===== src/rtl/tri_arb_pkg.sv =====
// tri_arb_pkg: shared FSM encodings and widths for tri_assign_arbiter.
package tri_arb_pkg;
    typedef enum logic [1:0] {IDLE = 2'd0, GRANT = 2'd1, DONE = 2'd2} state_t;
    localparam int HOLD_W = 4;
    localparam int CNT_W = 16;
endpackage


===== src/rtl/tri_assign_arbiter_rr_pick.sv =====
// rr_pick: round-robin winner search starting one past the last winner.
module rr_pick #(
    parameter int N = 3,
    localparam int IW = $clog2(N)
) (
    input  logic [N-1:0]  req,
    input  logic [IW-1:0] last,
    output logic          any,
    output logic [IW-1:0] w
);
    logic [IW-1:0] idx;
    assign any = |req;
    // Walk from farthest to nearest so the nearest requester after last wins.
    always_comb begin
        w = '0;
        idx = '0;
        for (int i = N; i >= 1; i--) begin
            idx = IW'((int'(last) + i) % N);
            if (req[idx]) w = idx;
        end
    end
endmodule


===== src/rtl/tri_assign_arbiter.sv =====
// tri_assign_arbiter: round-robin sharing of one tri_assignment unit.
// Define TRI_ARB_STATS_EN to add the saturating op_count port.
module tri_assign_arbiter
    import tri_arb_pkg::*;
#(
    parameter int NUM_REQ = 3,
    parameter int HOLD_CYCLES = 2,
    localparam int IW = $clog2(NUM_REQ)
) (
    input  logic               clk,
    input  logic               rst,
    input  logic [NUM_REQ-1:0] req,
    input  logic [NUM_REQ-1:0] req_a,
    input  logic [NUM_REQ-1:0] req_b,
    output logic [NUM_REQ-1:0] gnt,
    output logic               op_a,
    output logic               op_b,
    input  logic [2:0]         unit_c,
    output logic               res_valid,
    output logic [IW-1:0]      res_id,
    output logic [2:0]         res_c
`ifdef TRI_ARB_STATS_EN
    ,
    output logic [CNT_W-1:0]   op_count
`endif
);
    state_t state, nxt;
    logic [HOLD_W-1:0] hold_cnt;
    logic [IW-1:0] last, w;
    logic any, grab, cap;

    rr_pick #(.N(NUM_REQ)) u_pick (.req(req), .last(last), .any(any), .w(w));

    always_ff @(posedge clk or posedge rst) begin
        if (rst) state <= IDLE;
        else state <= nxt;
    end

    always_comb begin
        nxt = (state == IDLE) ? (any ? GRANT : IDLE) :
              (state == GRANT) ? (cap ? DONE : GRANT) : IDLE;
    end

    always_comb begin
        grab = (state == IDLE) && any;
        cap = (state == GRANT) && (hold_cnt == HOLD_W'(HOLD_CYCLES - 1));
    end

    // last doubles as the owner of the operation in flight.
    always_ff @(posedge clk or posedge rst) begin
        if (rst) begin
            hold_cnt <= '0;
            last <= IW'(NUM_REQ - 1);
            gnt <= '0;
            op_a <= 1'b0;
            op_b <= 1'b0;
            res_valid <= 1'b0;
            res_id <= '0;
            res_c <= '0;
        end else begin
            res_valid <= cap;
            hold_cnt <= (state == GRANT) ? hold_cnt + 1'b1 : '0;
            if (grab) begin
                gnt <= NUM_REQ'(1) << w;
                last <= w;
                op_a <= req_a[w];
                op_b <= req_b[w];
            end
            if (cap) begin
                gnt <= '0;
                res_c <= unit_c;
                res_id <= last;
            end
        end
    end

`ifdef TRI_ARB_STATS_EN
    always_ff @(posedge clk or posedge rst) begin
        if (rst) op_count <= '0;
        else if (res_valid && op_count != '1) op_count <= op_count + 1'b1;
    end
`endif
endmodule

===== config.mk =====
export PLATFORM = asap7
export DESIGN_NAME = tri_assign_arbiter
export DESIGN_NICKNAME = d
export VERILOG_FILES = /design/src/rtl/tri_arb_pkg.sv /design/src/rtl/tri_assign_arbiter_rr_pick.sv /design/src/rtl/tri_assign_arbiter.sv
export SDC_FILE = /design/constraint.sdc
export NUM_CORES = 1
export LEC_CHECK = 0
export ABC_AREA = 1
export ABC_CLOCK_PERIOD_IN_PS = 500
export BUFFER_PORTS_ARGS = -buffer_cell BUFx2_ASAP7_75t_R
export CORE_MARGIN = 1.5
export CORE_UTILIZATION = 55
export CORNER = TC
export DETAILED_ROUTE_END_ITERATION = 6
export PLACE_DENSITY_LB_ADDON = 0.25
export REMOVE_ABC_BUFFERS = 1
export SLEW_MARGIN = 15
export SYNTH_ARGS = -nofsm -noshare
export SYNTH_HDL_FRONTEND = slang
export SYNTH_SLANG_ARGS = --single-unit
export TNS_END_PERCENT = 10

===== constraint.sdc =====
# times in ps, capacitances in fF
create_clock -name clk -period 500 [get_ports clk]
set_input_delay 75 -clock clk [delete_from_list [all_inputs] [get_ports clk]]
set_output_delay 75 -clock clk [all_outputs]
set_load 0.5 [all_outputs]

==> impl_metrics.tcl, run 1 <==
set metrics [dict create \
    critPathSlowestCell "DFFASRHQNx1" \
    cts_resized 0 \
    max_freq_mhz 4005 \
    end_kind "flop" \
    wl_um 254 \
    cp_common_cell "NAND2x1" \
    final-hold-violation-count 0 \
    synth-seq-cells 18 \
    start_util_pct 59.90 \
    cts_root_buf "BUFx2" \
    finalCriticalPeriod_ps 249.7 \
    postRouteAntennaNets 0 \
    fin_util_pct 73.78 \
    groute.usage.overall_pct 5.068 \
    clk_path_buf_depth 2 \
    grt_pass1_vias 1009 \
    path_cells "XNOR2x1 -> NAND2x1 -> NAND2x1 -> NOR2x1 -> AOI21x1 -> NAND2x1" \
    coreArea_um2 25.19 \
    seq_area_frac_synth_pct 45.22 \
    final_cell_mix "27 x INVx1, 27 x BUFx2, 18 x DFFASRHQNx1, 18 x TIEHIx1, 10 x NAND2x1" \
    synth-main-ff-cell "DFFASRHQNx1" \
    cts_buffers 3 \
    multi_input_area_um2 6.357 \
    hp-class "input pin to flop" \
    r2r_cells 6 \
    required_ps 528 \
    dr_total_vias 1012 \
    path_buf_inv 0 \
    synthArstFlopShare_pct 100.0 \
    hold_depth 3 \
    arrival_ps 278 \
    cts_hold_buf 0 \
    fin_crit_sh_pct 49.94 \
    vias_per_cell 5.326 \
    post-cts-setup-buffers 0 \
    row_count 18 \
    clkLatencyLatePin_ps 45 \
    synthesis.area_um2 15.09 \
    fin_nets 169 \
    die_w_um 8.238 \
    antenna-diode-count 0 \
    io_buffer_count 24 \
    grt_first_pass_wirelength_um 441 \
    drcViolationCount 0 \
    status "completed" \
    stdcell_count 190 \
    gp_congestion 0.5057 \
    avgSynthCellArea_um2 0.1347 \
    synth_cell_types 23 \
    setup_viol 0 \
    firstDrtPassIters 2 \
    powerDensity_nw_per_um2 12070 \
    drt_iter0_markers 31 \
    cts_tree "done" \
    path_delay_family "flip-flops" \
    fin_skew_ps 3.545 \
    die_area_um2 67.86 \
    setup-tns-final_ps 0 \
    grt_overflow 0 \
    worstMarginPinSlew_ps 151.8 \
    crit_fanout 6 \
    power_uw 224.3 \
    dp_hpwl_um 209.5 \
    die_y_um 8.238 \
    clock-sinks 18 \
    crit_type "flop to flop" \
    grt_max_degree 19 \
    regArea_um2 6.823 \
    rsz0062_at_grt "no" \
    fillCellCount 149 \
    areaGrowthSynthToFinish_pct 23.19 \
    place_inst 186 \
    routedWlPerCell_um 1.337 \
    max_cap_violations 0 \
    cts_htree_levels 1 \
    ir_drop_v 0.005181 \
    yosysWarningCount 1 \
    drive_above_1_share_pct 27.27 \
    p_leak_uw 0.01085 \
    maxSlewViolCount 0 \
    dpl-instance-area_um2 18.20 \
    worstSetupStartpointType "flop" \
    syn_inst 112 \
    slowest_delay_ps 93 \
    io_pins 25 \
    path_depth 6 \
    max-slew-margin-rel_pct 52.58 \
    cts.reportedPaths.clkPinSlew_ps 32 \
    final_area_um2 18.59 \
]
## logic make-up after synthesis
group	synth area share [%]
AO/OA/AOI/OAI	18.55
XOR/XNOR	1.159
buffers and inverters	12.37
flip-flops	45.22
other	0.2899
AND/OR/NAND/NOR	22.42
## per-stage QoR
step / setup WS (ps) / hold slack [ps]
floorplan: 271.2 / 53.91
global placement: 232.9 / 56.58
detailed placement: 230.0 / 56.13
CTS: 250.6 / 45.30
global route: 241.4 / 42.93
finish: 250.3 / 45.16
## tightest hold or removal path: stages
cell     delay [ps]
BUFx2            16
AOI21x1          11
NAND2x1           9
## routing by layer
metal / global-route usage [%] / up-vias / wire length [um]
M4: 2.119 / 19 / 21
M5: 3.137 / 0 / 21
M2: 9.783 / 534 / 86
M7: 0 / - / 0
M1: - / 405 / -
M6: 0 / 0 / 0
M3: 9.886 / 54 / 124
## synth_stat cells (2+ instances only)
library cell	instances	area [um2]
AND2x2	4	0.3499
AND3x1	5	0.4374
AO21x1	6	0.5249
AOI21x1	7	0.8165
BUFx6f	3	0.4374
DFFASRHQNx1	18	6.823
INVx1	27	1.181
INVx2	3	0.1750
NAND2x1	10	0.8748
NOR2x1	5	0.4374
NOR2x2	2	0.2916
NOR3x1	3	0.4811
OAI21x1	7	0.8165
OAI22x1	3	0.4374
## final timing paths
kind	from	end	slack, ps
min in group asynchronous	rst	gnt[1]$_DFFE_PP0P_	58
worst min-delay path	req_a[2]	op_a$_DFFE_PP0P_	45
worst min register to register	gnt[2]$_DFFE_PP0P_	gnt[2]$_DFFE_PP0P_	55
max in group asynchronous	rst	last[1]$_DFFE_PP1P_	372
worst max-delay path	last[0]$_DFFE_PP0P_	op_b$_DFFE_PP0P_	250
worst max register to register	last[0]$_DFFE_PP0P_	op_b$_DFFE_PP0P_	250
## sequential cells by signal, indices dropped and copies added (netlist names)
| signal | flops |
|---|---|
| res_valid | 1 |
| res_c | 3 |
| op_b | 1 |
| gnt | 3 |
| state | 1 |
| op_a | 1 |
| res_id | 2 |
| hold_cnt | 4 |
| last | 2 |
## power breakdown
| group | leakage (uW) | internal, uW | total [uW] | switching [uW] |
|---|---|---|---|---|
| Sequential | 0.00294 | 65.2 | 81.9 | 16.7 |
| Clock | 0.000443 | 12.9 | 26.2 | 13.3 |
| Combinational | 0.00746 | 49.2 | 116 | 67.1 |
| Total | 0.0108 | 127 | 224 | 97.1 |
## area by class of cell
class	instances	share of cell area [%]
Clock buffer	4	2.118
Inverter	31	7.686
Multi-Input combinational cell	59	34.20
Sequential cell	18	36.71
Tap cell	36	5.647
Tie cell	18	4.235
Timing Repair Buffer	24	9.412
(Power assumes the default switching activity.)
==> run 2, diff against run 1 <==
- ABC_CLOCK_PERIOD_IN_PS: 500 -> 230
- CORE_UTILIZATION: 55 -> 54
- clock period: 500 -> 230 ps (I/O delays scaled with it)
==> impl_metrics.tcl, run 2 (synthesis results as in run 1) <==
set metrics [dict create \
    worst_slack_ps 8.614 \
    required_ps 262 \
    gp_congestion 0.5155 \
    rsz0062_at_grt "yes" \
    finalCriticalPeriod_ps 221.4 \
    fin_crit_sh_pct 96.25 \
    intPower_uw 317.7 \
    max_freq_mhz 4517 \
    postRouteAntennaNets 0 \
    path_cells "BUFx6f -> XNOR2x1 -> NAND2x1 -> NAND2x1 -> NOR2x1 -> AOI21x1 -> NAND2x1" \
    die_y_um 8.286 \
    switchingPower_uw 220.0 \
    crit_type "flop to flop" \
    largest_register_ffs 4 \
    start_util_pct 56.16 \
    firstDrtPassIters 2 \
    fin_hold_ws_ps 5.502 \
    io_pins 25 \
    drive_above_1_share_pct 33.73 \
    dr_total_vias 1060 \
    ir_drop_v 0.01378 \
    final_area_um2 20.08 \
    arrival_ps 253 \
    max_cap_violations 0 \
    critPathSlowestCell "DFFASRHQNx1" \
    path_delay_family "simple AND/OR/NAND/NOR gates" \
    cts_resized 0 \
    grt_overflow 0 \
    p_seq_share_pct 30.1 \
    drcViolationCount 0 \
    cts_tree "done" \
    path_depth 7 \
    crit_fanout 5 \
    areaGrowthSynthToFinish_pct 33.05 \
    fin_util_pct 74.72 \
    antenna-diode-count 0 \
    largestRegisters "hold_cnt: 4 flops, gnt: 3 flops, res_c: 3 flops" \
    p_clk_share_pct 10.7 \
    groute.usage.overall_pct 5.019 \
    worstSetupStartpointType "flop" \
    clkLatencyLatePin_ps 45 \
    end_kind "flop" \
    clock-sinks 18 \
    cts_root_buf "BUFx2" \
    grt_pass1_vias 1076 \
    wl_um 269 \
    slowest_delay_ps 66 \
    status "completed" \
    drt_iter0_markers 14 \
    p_leak_uw 0.01294 \
    io_buffer_count 24 \
    die_area_um2 68.66 \
    dp_slack_ps -4.470 \
    grt_first_pass_wirelength_um 451 \
    final-hold-violation-count 0 \
    final_cell_mix "27 x INVx1, 27 x BUFx2, 18 x DFFASRHQNx1, 18 x TIEHIx1, 13 x BUFx3" \
    cts.reportedPaths.clkPinSlew_ps 32 \
    r2r_cells 7 \
    swShare_pct 40.91 \
    cts_hold_buf 0 \
    regMostFlops "hold_cnt" \
    cp_common_cell "NAND2x1" \
    maxSlewViolCount 0 \
    dpl-instance-area_um2 19.39 \
    row_count 19 \
    max-slew-margin-rel_pct 52.02 \
    die_w_um 8.286 \
    powerDensity_nw_per_um2 26780 \
    vias_per_cell 5.121 \
    coreArea_um2 26.87 \
    fin_skew_ps 3.606 \
    setup_viol 0 \
    cts_htree_levels 1 \
    path_buf_inv 1 \
    pwr-share-comb_pct 59.2 \
    fin_nets 184 \
    hp-class "input pin to flop" \
    routedWlPerCell_um 1.300 \
    worstMarginPinSlew_ps 153.5 \
    cts_buffers 3 \
    dp_hpwl_um 219.5 \
    clk_path_buf_depth 2 \
    grt_max_degree 19 \
    hold_depth 3 \
]
-- run 2: per-stage QoR --
stage / power (uW) / std cells / TNS [ps]
floorplan: 379.0 / 126 / 0
global placement: 467.3 / 201 / 0
detailed placement: 471.5 / 201 / -7.618
CTS: 533.9 / 206 / -2.379
global route: 560.3 / 207 / -1.963
finish: 537.7 / 207 / 0
-- run 2: layer usage --
layer / wire length [um] / GRT usage [%] / up-vias
M1: - / - / 434
M2: 99 / 10.13 / 564
M3: 133 / 10.15 / 46
M4: 21 / 2.162 / 16
M5: 15 / 2.015 / 0
M6: 0 / 0 / 0
M7: 0 / 0 / -
-- run 2: path summary, 6_finish.rpt --
path | slack [ps] | endpoint | start
max | 9 | op_b$_DFFE_PP0P_ | last[1]$_DFFE_PP1P_
min | 6 | op_b$_DFFE_PP0P_ | req_b[2]
max reg2reg | 9 | op_b$_DFFE_PP0P_ | last[1]$_DFFE_PP1P_
min reg2reg | 55 | gnt[1]$_DFFE_PP0P_ | gnt[1]$_DFFE_PP0P_
max in group asynchronous | 142 | last[1]$_DFFE_PP1P_ | rst
min in group asynchronous | 21 | gnt[1]$_DFFE_PP0P_ | rst
-- run 2: cell type report --
class	instances	area (um2)
Tap cell	38	1.108
Tie cell	18	0.7873
Sequential cell	18	6.823
Fill cell	139	6.794
Multi-Input combinational cell	59	6.357
Clock buffer	4	0.3937
Timing Repair Buffer	39	3.178
Inverter	31	1.429
-- run 2: power groups by stage --
stage / Combinational (uW) / Sequential, uW / Clock, uW
after floorplan: 202 / 177 / 0
after global placement: 295 / 172 / 0
after detailed placement: 298 / 173 / 0
after CTS: 310 / 166 / 57.5
after global routing: 336 / 164 / 60.3
final: 318 / 162 / 57.3
-- run 2: what timing repair did --
action                                  4_1_cts  5_1_grt
setup buffers                                 1        1
endpoints found under the setup margin        3        5
pin swaps                                     1        0
-- run 2: worst min-delay path, stage by stage --
cell	delay [ps]
BUFx2	16
AOI21x1	11
NAND2x1	9
